## config.mk

```make
export PLATFORM = ihp-sg13g2
export DESIGN_NAME = riscv_run_sequencer
export DESIGN_NICKNAME = d
export VERILOG_FILES = /design/src/rtl/riscv_run_sequencer.sv
export SDC_FILE = /design/constraint.sdc
export NUM_CORES = 1
export LEC_CHECK = 0
export ABC_AREA = 1
export ABC_CLOCK_PERIOD_IN_PS = 5300
export BUFFER_PORTS_ARGS = -buffer_cell sg13g2_buf_2
export CAP_MARGIN = 25
export CORE_ASPECT_RATIO = 0.7
export CORE_MARGIN = 20
export CORE_UTILIZATION = 52
export CTS_CLUSTER_SIZE = 6
export DETAILED_ROUTE_END_ITERATION = 7
export GPL_TIMING_DRIVEN = 1
export HOLD_SLACK_MARGIN = 0.12
export PLACE_DENSITY_LB_ADDON = 0.25
export RECOVER_POWER = 50
export SYNTH_ARGS = -nofsm -noshare
export SYNTH_HDL_FRONTEND = slang
export SYNTH_SLANG_ARGS = --single-unit
```

## constraint.sdc

```tcl
create_clock -name i_clk -period 5.3 [get_ports i_clk]
set_clock_uncertainty 0.1 [all_clocks]
set_input_delay 1.06 -clock i_clk [delete_from_list [all_inputs] [get_ports i_clk]]
set_output_delay 1.06 -clock i_clk [all_outputs]
set_load 0.01 [all_outputs]
```

## src/rtl/riscv_run_sequencer.sv

```systemverilog
// -----------------------------------------------------------------------------
// riscv_run_sequencer
// Run controller for NUM_HARTS pipelined RV32I cores. It pulses the cores'
// reset, counts run cycles and snoops each hart's store bus for the TOHOST
// completion write. It then reports pass, fail or timeout, together with the
// first failing hart and its code.
//
// Ports
//   i_clk, i_rst     clock; synchronous active-high reset
//   i_start          pulse: begin a run (accepted in IDLE or DONE)
//   i_timeout        run-cycle limit, 0 = unlimited, latched on start
//   o_core_rstn      active-low reset to each core
//   i_wr_valid/addr/data  per-hart store bus, hart h at [h*W +: W]
//   o_busy, o_done   RESET/RUN, DONE status
//   o_pass, o_timeout     verdict, valid with o_done
//   o_hart_done      per-hart completion seen this run
//   o_fail_hart      one-hot first failing hart
//   o_fail_code      first failure code (data >> 1)
//   o_cycles         run-cycle count (saturating)
// -----------------------------------------------------------------------------
module riscv_run_sequencer #(
    parameter int                NUM_HARTS   = 1,
    parameter int                ADDR_W      = 32,
    parameter int                DATA_W      = 32,
    parameter int                CNT_W       = 32,
    parameter int                RST_CYCLES  = 2,
    parameter logic [ADDR_W-1:0] TOHOST_ADDR = 32'h0000_1000
) (
    input  logic                        i_clk,
    input  logic                        i_rst,
    input  logic                        i_start,
    input  logic [CNT_W-1:0]            i_timeout,
    output logic [NUM_HARTS-1:0]        o_core_rstn,
    input  logic [NUM_HARTS-1:0]        i_wr_valid,
    input  logic [NUM_HARTS*ADDR_W-1:0] i_wr_addr,
    input  logic [NUM_HARTS*DATA_W-1:0] i_wr_data,
    output logic                        o_busy,
    output logic                        o_done,
    output logic                        o_pass,
    output logic                        o_timeout,
    output logic [NUM_HARTS-1:0]        o_hart_done,
    output logic [NUM_HARTS-1:0]        o_fail_hart,
    output logic [DATA_W-1:0]           o_fail_code,
    output logic [CNT_W-1:0]            o_cycles
);

    localparam int RC_W = (RST_CYCLES > 1) ? $clog2(RST_CYCLES + 1) : 1;

    typedef enum logic [1:0] {
        ST_IDLE  = 2'd0,
        ST_RESET = 2'd1,
        ST_RUN   = 2'd2,
        ST_DONE  = 2'd3
    } state_t;

    state_t               state_r;
    logic [RC_W-1:0]      rst_cnt_r;
    logic [CNT_W-1:0]     limit_r;
    logic [NUM_HARTS-1:0] core_rstn_r;
    logic                 busy_r;
    logic                 done_r;
    logic                 pass_r;
    logic                 timeout_r;
    logic [NUM_HARTS-1:0] hart_done_r;
    logic [NUM_HARTS-1:0] fail_hart_r;
    logic [DATA_W-1:0]    fail_code_r;
    logic [CNT_W-1:0]     cycles_r;

    logic [NUM_HARTS-1:0] hit_s;
    logic [NUM_HARTS-1:0] fail_s;
    logic [NUM_HARTS-1:0] fail_pick_s;
    logic [DATA_W-1:0]    fail_code_s;
    logic [NUM_HARTS-1:0] new_done_s;
    logic                 all_done_s;
    logic                 tmo_hit_s;
    logic [CNT_W-1:0]     cycles_inc_s;

    // Decode completion writes, pick the lowest failing hart and its code.
    always_comb begin
        hit_s       = '0;
        fail_s      = '0;
        fail_code_s = '0;
        for (int h = 0; h < NUM_HARTS; h++) begin
            hit_s[h]  = i_wr_valid[h] &&
                        (i_wr_addr[h*ADDR_W +: ADDR_W] == TOHOST_ADDR) &&
                        !hart_done_r[h];
            fail_s[h] = hit_s[h] && (i_wr_data[h*DATA_W +: DATA_W] != DATA_W'(1));
        end
        // Isolate the lowest set bit: lowest index wins a same-cycle tie.
        fail_pick_s = fail_s & ~(fail_s - NUM_HARTS'(1));
        for (int h = 0; h < NUM_HARTS; h++) begin
            fail_code_s = fail_code_s |
                          (fail_pick_s[h] ? (i_wr_data[h*DATA_W +: DATA_W] >> 1'b1)
                                          : {DATA_W{1'b0}});
        end
    end

    // Run-completion, timeout and saturating cycle-increment terms.
    always_comb begin
        new_done_s   = hart_done_r | hit_s;
        all_done_s   = &new_done_s;
        tmo_hit_s    = (limit_r != '0) && (cycles_r == (limit_r - CNT_W'(1)));
        cycles_inc_s = (cycles_r == '1) ? cycles_r : (cycles_r + CNT_W'(1));
    end

    // Run-control FSM with all outputs registered.
    always_ff @(posedge i_clk) begin
        if (i_rst) begin
            state_r     <= ST_IDLE;
            rst_cnt_r   <= '0;
            limit_r     <= '0;
            core_rstn_r <= '0;
            busy_r      <= 1'b0;
            done_r      <= 1'b0;
            pass_r      <= 1'b0;
            timeout_r   <= 1'b0;
            hart_done_r <= '0;
            fail_hart_r <= '0;
            fail_code_r <= '0;
            cycles_r    <= '0;
        end else begin
            case (state_r)
                ST_IDLE, ST_DONE: begin
                    core_rstn_r <= '0;
                    if (i_start) begin
                        state_r     <= ST_RESET;
                        rst_cnt_r   <= RC_W'(RST_CYCLES);
                        limit_r     <= i_timeout;
                        busy_r      <= 1'b1;
                        done_r      <= 1'b0;
                        pass_r      <= 1'b0;
                        timeout_r   <= 1'b0;
                        hart_done_r <= '0;
                        fail_hart_r <= '0;
                        fail_code_r <= '0;
                        cycles_r    <= '0;
                    end else begin
                        state_r <= state_r;
                    end
                end
                ST_RESET: begin
                    if (rst_cnt_r <= RC_W'(1)) begin
                        state_r     <= ST_RUN;
                        core_rstn_r <= '1;
                    end else begin
                        rst_cnt_r   <= rst_cnt_r - RC_W'(1);
                        core_rstn_r <= '0;
                    end
                end
                ST_RUN: begin
                    hart_done_r <= new_done_s;
                    // Only the first failure of the run is latched.
                    if ((fail_hart_r == '0) && (fail_s != '0)) begin
                        fail_hart_r <= fail_pick_s;
                        fail_code_r <= fail_code_s;
                    end else begin
                        fail_hart_r <= fail_hart_r;
                    end
                    if (all_done_s) begin
                        // Completion outranks a timeout in the same cycle.
                        state_r     <= ST_DONE;
                        busy_r      <= 1'b0;
                        done_r      <= 1'b1;
                        core_rstn_r <= '0;
                        pass_r      <= (fail_hart_r == '0) && (fail_s == '0);
                        timeout_r   <= 1'b0;
                        cycles_r    <= cycles_inc_s;
                    end else if (tmo_hit_s) begin
                        // The count stays at limit-1 on the timeout edge.
                        state_r     <= ST_DONE;
                        busy_r      <= 1'b0;
                        done_r      <= 1'b1;
                        core_rstn_r <= '0;
                        pass_r      <= 1'b0;
                        timeout_r   <= 1'b1;
                    end else begin
                        cycles_r    <= cycles_inc_s;
                    end
                end
                default: begin
                    state_r     <= ST_IDLE;
                    core_rstn_r <= '0;
                    busy_r      <= 1'b0;
                    done_r      <= 1'b0;
                end
            endcase
        end
    end

    assign o_core_rstn = core_rstn_r;
    assign o_busy      = busy_r;
    assign o_done      = done_r;
    assign o_pass      = pass_r;
    assign o_timeout   = timeout_r;
    assign o_hart_done = hart_done_r;
    assign o_fail_hart = fail_hart_r;
    assign o_fail_code = fail_code_r;
    assign o_cycles    = cycles_r;

endmodule

```

[Yosys cells after proc, flatten, opt, wreduce, memory -nomap -nowiden]
Cells that the tools add are included.
W data, S select, Z words.
Word-level totals
  bits in registers: 107
  output and inout bits: 71
  word-level logic and storage cells: 87
Cells by class
  add/sub/neg operators: 4
  $lt $le $gt $ge: 1
  eq/ne operators: 13
  mux-type cells: 33
  bitwise operators: 5
  reductions and logical operators: 19
Operator list (count)
  $mux W32: 5
  $pmux W32 S2: 2
  $add A32 B1 Y32 const B: 1
  $eq A32 B13 Y1 const B: 1
  $eq A32 B32 Y1: 1
  $eq A32 B32 Y1 const B: 1
  $ne A32 B1 Y1 const B: 1
  $reduce_bool A32 Y1: 1
  $sub A32 B1 Y32 const B: 1
  $mux W31: 1
  $reduce_and A3 Y1: 5
  $mux W2: 6
  $pmux W1 S2: 6
  $mux W1: 10
  $ne A2 B2 Y1 const B: 4
  $logic_and A1 B1 Y1: 6
  $ne A3 B3 Y1 const B: 2
  $pmux W2 S3: 1
  $eq A2 B2 Y1 const B: 2
  $pmux W2 S2: 1
  $reduce_and A2 Y1: 2
  $reduce_bool A2 Y1: 2
  $not A1 Y1: 3
  $pmux W1 S3: 1
  other kinds (9): 9

[Logic depth before layout (Yosys ltp)]
Gate-level depths: netlist (run 1).
  depth in word-level cells: 10
  gate-level depth with buffers: 25
  gate-level depth less buffers: 23

[Worst setup path after synthesis (run 1)]
No wires, ideal clock.
  path type: register to register
  from: register limit_r[1]
  to: register cycles_r[15] (netlist: o_cycles[15])
  data arrival time: 2562 ps
  required time: 5082 ps
  slack: 2521 ps
  cell stages (with the launch flop): 25
  path buffers: 2
  cell sequence: dfrbpq_1 -> nor2_1 -> nand3_1 -> nor2_2 -> nand4_1 -> nand2b_1 -> nor2_2 -> nand3b_1 -> nor2_2 -> nand2_2 -> inv_2 -> nand2_1 -> nor2_2 -> nand3_1 -> nor2b_1 -> xnor2_1 -> nand3_1 -> nor3_1 -> a21oi_2 -> nor2b_2 -> buf_16 -> buf_16 -> nand2_2 -> nand2_2 -> nor2_2
Between the ends
  longest elaborated chain between the ends: 5
  elaborated cells between the ends (all ways): 6
  classes of those cells: add/sub: 1; eq/ne: 2; reduce/logical: 3
RTL lines
  from (decl): line 58  | logic [CNT_W-1:0] limit_r;
  from (signal assigned): line 128  | limit_r <= i_timeout;
  $sub A32 B1 Y32: line 102  | tmo_hit_s = (limit_r != '0) && (cycles_r == (limit_r - CNT_W'(1)));
  $eq A32 B32 Y1: line 102
  $logic_and A1 B1 Y1 *: line 102
  $ne A3 B3 Y1 (no source line) *
  $reduce_and A3 Y1 (no source line) *
  to (signal assigned): line 167  | cycles_r <= cycles_inc_s;
  to (signal assigned): line 177  | cycles_r <= cycles_inc_s;
  to (decl): line 67  | logic [CNT_W-1:0] cycles_r;
Mark *: on every way between the ends. The rest lies on a longest branch, timed or not.
A chain may end at the register's enable or synchronous reset.

[Worst setup path after layout (run 1)]
  from: register cycles_r[1] (netlist: o_cycles[1])
  to: register cycles_r[8] (netlist: o_cycles[8])
Between the ends
  longest elaborated chain between the ends: 5
  elaborated cells between the ends (all ways): 10
  classes of those cells: add/sub: 1; eq/ne: 3; mux: 4; reduce/logical: 2
RTL lines
  $add A32 B1 Y32 or $eq A32 B32 Y1 (tied branches): line 103  | cycles_inc_s = (cycles_r == '1) ? cycles_r : (cycles_r + CNT_W'(1));
  $mux W32: line 103
  $mux W32: line 168  | end else if (tmo_hit_s) begin
  $mux W32: line 159  | if (all_done_s) begin
  $pmux W32 S2: line 122  | case (state_r)
Several ways; a longest one is shown, not always the timed one. The select of a mux whose other input is x is not followed.

==> flow_metrics.tcl, run 1 <==
set metrics [dict create \
    status "finished with violations" \
    violations "fanout limit" \
    synth_cell_type_count 30 \
    power.density_nw_per_um2 212.4 \
    ys_dominant_reg_cell "dfrbpq_1" \
    synth_top_area_share 0.4421 \
    fillCellCount 1168 \
    clk_latency_ns 0.30 \
    critPathRequiredTime_ns 5.38 \
    cts_resized 0 \
    clk_pin_slew_ns 0.03 \
    postRouteAntennaNets 0 \
    core_sq_um 21660 \
    yosys.area.top_type "dfrbpq_1" \
    slew_viol_final 0 \
    max_slew_margin 0.8222 \
    cts-hold-fix-buffers 0 \
    holdWs_ns 0.1956 \
    syn_area_sq_um 11750 \
    die_area_sq_um 36400 \
    initial_core_util 0.5424 \
    holdCritPathClass "flip-flop to flip-flop" \
    whs_path_depth 2 \
    first_iter_violations 207 \
    metal4_length_um 603 \
    drt_first_pass_iters 4 \
    route.vias.total 5906 \
    die_y_um 165.7 \
    reg2reg_depth 21 \
    wl_metal3_mm 11.29 \
    setup_slack_ns 1.515 \
    root_buffer "buf_8" \
    gp_congestion 0.5750 \
    cpPeakStageDelay_ns 0.27 \
    critical_path_class "flip-flop to flip-flop" \
    areaGrowthSynthToFinish_pct 23.49 \
    yosys_warnings 1 \
    grt_pass1_vias 6130 \
    wl_metal2_mm 13.06 \
    tritoncts "built" \
    synth_cells 827 \
    ys_seq_elements 106 \
    worstMarginPinSlew_ns 0.4457 \
    cts_max_level 4 \
    post-place-ws_ns 1.579 \
    finalSetupTns_ns 0 \
    drv_fanout 1 \
    period_share 0.7141 \
    fin_nets 1228 \
    ir_drop_uv 17990 \
    yosysSeqAreaShare 0.4421 \
    hpwl_mm 20.79 \
    antenna_cells 0 \
    floorplan.rows 32 \
    clock_path_buffers 2 \
    path_buf_inv 3 \
    reg2reg_from "o_cycles[1]" \
    startpoint "o_cycles[1]" \
    path_cells "nand2_2, nor3_2, nand4_1, nor3_2, nand4_1, nor3_2, nand4_1, nor3_2, nand4_1, nor3_2, nand3_1, nor3_2, nand3_1, nor3_2, nor2b_2, buf_1, buf_1, buf_1, nand2_2, nand2_2, nor2_2" \
    synth_common_cells "nand2_1, dfrbpq_1, a21oi_1" \
    finalCriticalPeriod_ns 3.785 \
    grtUsageTotal 0.09130 \
    cts_sinks 106 \
    nWellTaps 0 \
    cp-start-kind "flip-flop" \
    worst-path-max-fanout 8 \
    yosys-top-cells-area "dfrbpq_1, nand2_1, a21oi_1, xnor2_1, inv_1" \
    leakage_uw 0.5107 \
    path_depth 21 \
    hp-start "o_fail_code[10]" \
    drt-total-wl_mm 24.95 \
    syn_avg_cell_area_sq_um 14.20 \
    wire_per_inst_um 22.04 \
    grt_antenna_before_repair 0 \
    viasPerCell 5.217 \
    synth_most_common_cell "nand2_1" \
    crit_top_cell "nor3_2" \
    die_w_um 219.6 \
    total_power_uw 3081 \
    grt_max_degree 17 \
    crit_family "simple AND/OR/NAND/NOR gates" \
    fmax_mhz 264.2 \
    drive_gt1_frac 0.1917 \
    worstPathArrival_ns 3.86 \
    grt_pass1_wl_mm 39.27 \
    crit_path_end_kind "flip-flop" \
    grt-ovfl-total 0 \
    numCtsBuffers 17 \
    utilization 0.6698 \
    cp_slowest_cell "nand4_1" \
    setup_viol 0 \
    rsz0062_at_grt "false" \
    hold_viol_final 0 \
    pin_count 171 \
    port_buffers 169 \
    drv_cap 0 \
    drc 0 \
    postCtsSetupBuffers 0 \
]
## routing by layer
layer   up-vias  GRT usage  part of all wire
Metal1     3218          -                 -
Metal2     2595     0.2197              0.52
Metal3       93     0.1510              0.45
Metal4        0   0.001674             0.024
Metal5        -          0                 0
## cell type report
cell class	count	area, sq um	share of cell area
repair buffers	216	1745	0.1203
inverters	100	547.9	0.03777
multi-input cells	580	5461	0.3765
tie cells	107	776.6	0.05353
clock inverters	6	32.66	0.002251
flip-flops and latches	106	5193	0.3580
clock buffers	17	749.3	0.05166
## report_power, final
part	switching [uW]	internal (uW)	total [uW]
registers	125	1350	1470
logic	573	348	921
clock network	230	455	685
total	929	2150	3080
## worst reg2reg max path, delay by kind of cell (launching register included)
kind	cells	stage delay [ns]
AND/OR/NAND/NOR	18	2.73
buffers and inverters	3	0.59
flip-flops	1	0.25
## path summary, 6_finish.rpt
path,slack [ns],to
hold / removal,0.20,o_fail_code[10]
hold reg to reg,0.20,o_fail_code[10]
setup reg to reg,1.52,o_cycles[8]
setup / recovery,1.52,o_cycles[8]
## flip-flops by register name (all words and copies together) (netlist names), 2 cells and up
name / cells
limit_r: 32
o_cycles: 32
o_fail_code: 31
rst_cnt_r: 2
state_r: 2
## placed cells by master (no fill, tap or decap), types with 4 or more instances in the layout
cell type  instances
a21oi_1           99
nand4_1           12
inv_1            104
nor3_1            10
nor2_2            45
nor3_2             7
nor2_1            46
nand2b_1          14
nor4_1            13
tiehi            106
dfrbpq_1         106
buf_1            118
nand3_1           38
nand2_2           46
buf_16            16
buf_2             98
nand3b_1           4
nor2b_1            6
xnor2_1           44
o21ai_1           36
nand2_1          151
## cell families (layout without fill, tap and decap cells)
logic type                Yosys count  count (layout)  share of synthesized area
and+or+nand+nor                   399             399                     0.3038
buffers and inverters             139             339                    0.09175
other                               2             107                   0.001236
xor gates and xnor gates           45              45                    0.05561
AOI/OAI and AO/OA                 136             136                     0.1055
DFF                               106             106                     0.4421
## per-stage QoR
| step | cell area [sq um] | std cells |
|---|---|---|
| after floorplan | 12510 | 932 |
| after global placement | 13850 | 1109 |
| after detailed placement | 13850 | 1109 |
| after CTS | 14640 | 1132 |
| after global routing | 14510 | 1132 |
| final | 14510 | 1132 |
No activity file was read; power rests on OpenSTA's default activity.
==> inputs of run 2 (changes only) <==
--- a/config.mk
+++ b/config.mk
@@ -6,12 +6,12 @@
 export NUM_CORES = 1
 export LEC_CHECK = 0
 export ABC_AREA = 1
-export ABC_CLOCK_PERIOD_IN_PS = 5300
+export ABC_CLOCK_PERIOD_IN_PS = 3470
 export BUFFER_PORTS_ARGS = -buffer_cell sg13g2_buf_2
 export CAP_MARGIN = 25
 export CORE_ASPECT_RATIO = 0.7
 export CORE_MARGIN = 20
-export CORE_UTILIZATION = 52
+export CORE_UTILIZATION = 50
 export CTS_CLUSTER_SIZE = 6
 export DETAILED_ROUTE_END_ITERATION = 7
 export GPL_TIMING_DRIVEN = 1
==> constraint.sdc (replaced) <==
create_clock -name i_clk -period 3.47 [get_ports i_clk]
set_clock_uncertainty 0.1 [all_clocks]
set_input_delay 0.694 -clock i_clk [delete_from_list [all_inputs] [get_ports i_clk]]
set_output_delay 0.694 -clock i_clk [all_outputs]
set_load 0.01 [all_outputs]
==> flow_metrics.tcl, run 2 (synthesis results as in run 1) <==
set metrics [dict create \
    die_y_um 168.2 \
    cp-start-kind "flip-flop" \
    slew_viol_final 0 \
    drv_cap 0 \
    leakage_uw 0.5766 \
    grt_antenna_before_repair 0 \
    route.vias.total 5849 \
    period_share 0.9329 \
    setup_viol 0 \
    fmax_mhz 308.9 \
    worst-path-max-fanout 8 \
    cts_sinks 106 \
    nWellTaps 0 \
    grtUsageTotal 0.08860 \
    worstMarginPinSlew_ns 0.4500 \
    fin_nets 1240 \
    crit_path_end_kind "flip-flop" \
    grt-ovfl-total 0 \
    postRouteAntennaNets 0 \
    cp_slowest_cell "nand4_1" \
    power.density_nw_per_um2 322.5 \
    floorplan.rows 33 \
    drt-total-wl_mm 24.91 \
    die_w_um 223.2 \
    drc 0 \
    numCtsBuffers 17 \
    clk_pin_slew_ns 0.03 \
    drt_first_pass_iters 5 \
    clock_path_buffers 2 \
    initial_core_util 0.5149 \
    max_slew_margin 0.8205 \
    grt_max_degree 17 \
    drv_fanout 1 \
    cpPeakStageDelay_ns 0.21 \
    first_iter_violations 174 \
    worstPathArrival_ns 3.32 \
    port_buffers 169 \
    whs_path_depth 2 \
    total_power_uw 4720 \
    hold_viol_final 0 \
    pin_count 171 \
    die_area_sq_um 37550 \
    hpwl_mm 21.00 \
    path_buf_inv 4 \
    tritoncts "built" \
    areaGrowthSynthToFinish_pct 24.59 \
    reg2reg_depth 25 \
    antenna_cells 0 \
    critical_path_class "flip-flop to flip-flop" \
    mostFrequentLayoutCell "nand2_1" \
    core_sq_um 22810 \
    crit_top_cell "nor2_2" \
    cts_max_level 4 \
    holdCritPathClass "flip-flop to flip-flop" \
    ir_drop_uv 23490 \
    status "finished with violations" \
    finalSetupTns_ns 0 \
    path_depth 25 \
    critPathRequiredTime_ns 3.55 \
    crit_family "simple AND/OR/NAND/NOR gates" \
    clk_latency_ns 0.30 \
    finalCriticalPeriod_ns 3.237 \
    gp_congestion 0.5069 \
    fillCellCount 1247 \
    root_buffer "buf_8" \
    viasPerCell 5.113 \
    drive_gt1_frac 0.1967 \
    wire_per_inst_um 21.77 \
    violations "fanout limit" \
    cts-hold-fix-buffers 0 \
    final_cell_mix "nand2_1, buf_1, dfrbpq_1, tiehi, inv_1" \
    grt_pass1_vias 6057 \
    grt_pass1_wl_mm 38.69 \
]
run 2: tightest hold or removal path: stages, from the launching register on:
cell and delay [ns]:
dfrbpq_1 0.17, nand2_1 0.04, a21oi_1 0.05
run 2: worst paths after layout:
path                   startpoint               to  slack, ns
setup reg to reg       limit_r[1]     o_cycles[25]       0.23
hold / removal    o_fail_code[12]  o_fail_code[12]       0.20
setup / recovery       limit_r[1]     o_cycles[25]       0.23
hold reg to reg   o_fail_code[12]  o_fail_code[12]       0.20
run 2: where the power goes:
group          internal (uW)  switching (uW)
Sequential              2060             189
Clock                    695             350
Combinational            558             867
Total                   3310            1410
run 2: metrics by stage:
step	instance area, sq um	utilization	std cells	hold slack [ns]	setup WS (ns)
after CTS	14680	0.6435	1136	0.2034	0.01898
after global placement	13900	0.6092	1113	0.1895	0.2541
after floorplan	12510	-	932	0.1789	0.6906
after detailed placement	13900	0.6092	1113	0.1941	0.04339
final	14640	0.6415	1144	0.1984	0.2330
after global routing	14640	0.6415	1144	0.2119	-0.06054
run 2: what timing repair did:
| item | in CTS | in global routing |
|---|---|---|
| setup buffers | 0 | 8 |
| endpoints found under the setup margin | 0 | 36 |
| resized for setup | 0 | 3 |
| hold endpoints to repair | 0 | 0 |
run 2: final cells by class:
class                           count  area (sq um)  area share
Multi-Input combinational cell    580          5478      0.3743
Sequential cell                   106          5193      0.3548
Timing Repair Buffer              228          1858      0.1270
Tie cell                          107         776.6     0.05306
Clock buffer                       17         749.3     0.05120
Inverter                          100         547.9     0.03744
Clock inverter                      6         32.66    0.002232
run 2: metal layers:
metal / vias up / wire length, um / GRT usage / part of all wire
Metal5: - / 19 / 0 / 0.00076
Metal4: 2 / 326 / 0 / 0.013
Metal3: 68 / 10960 / 0.1436 / 0.44
Metal2: 2533 / 13610 / 0.2179 / 0.55
Metal1: 3246 / - / - / -
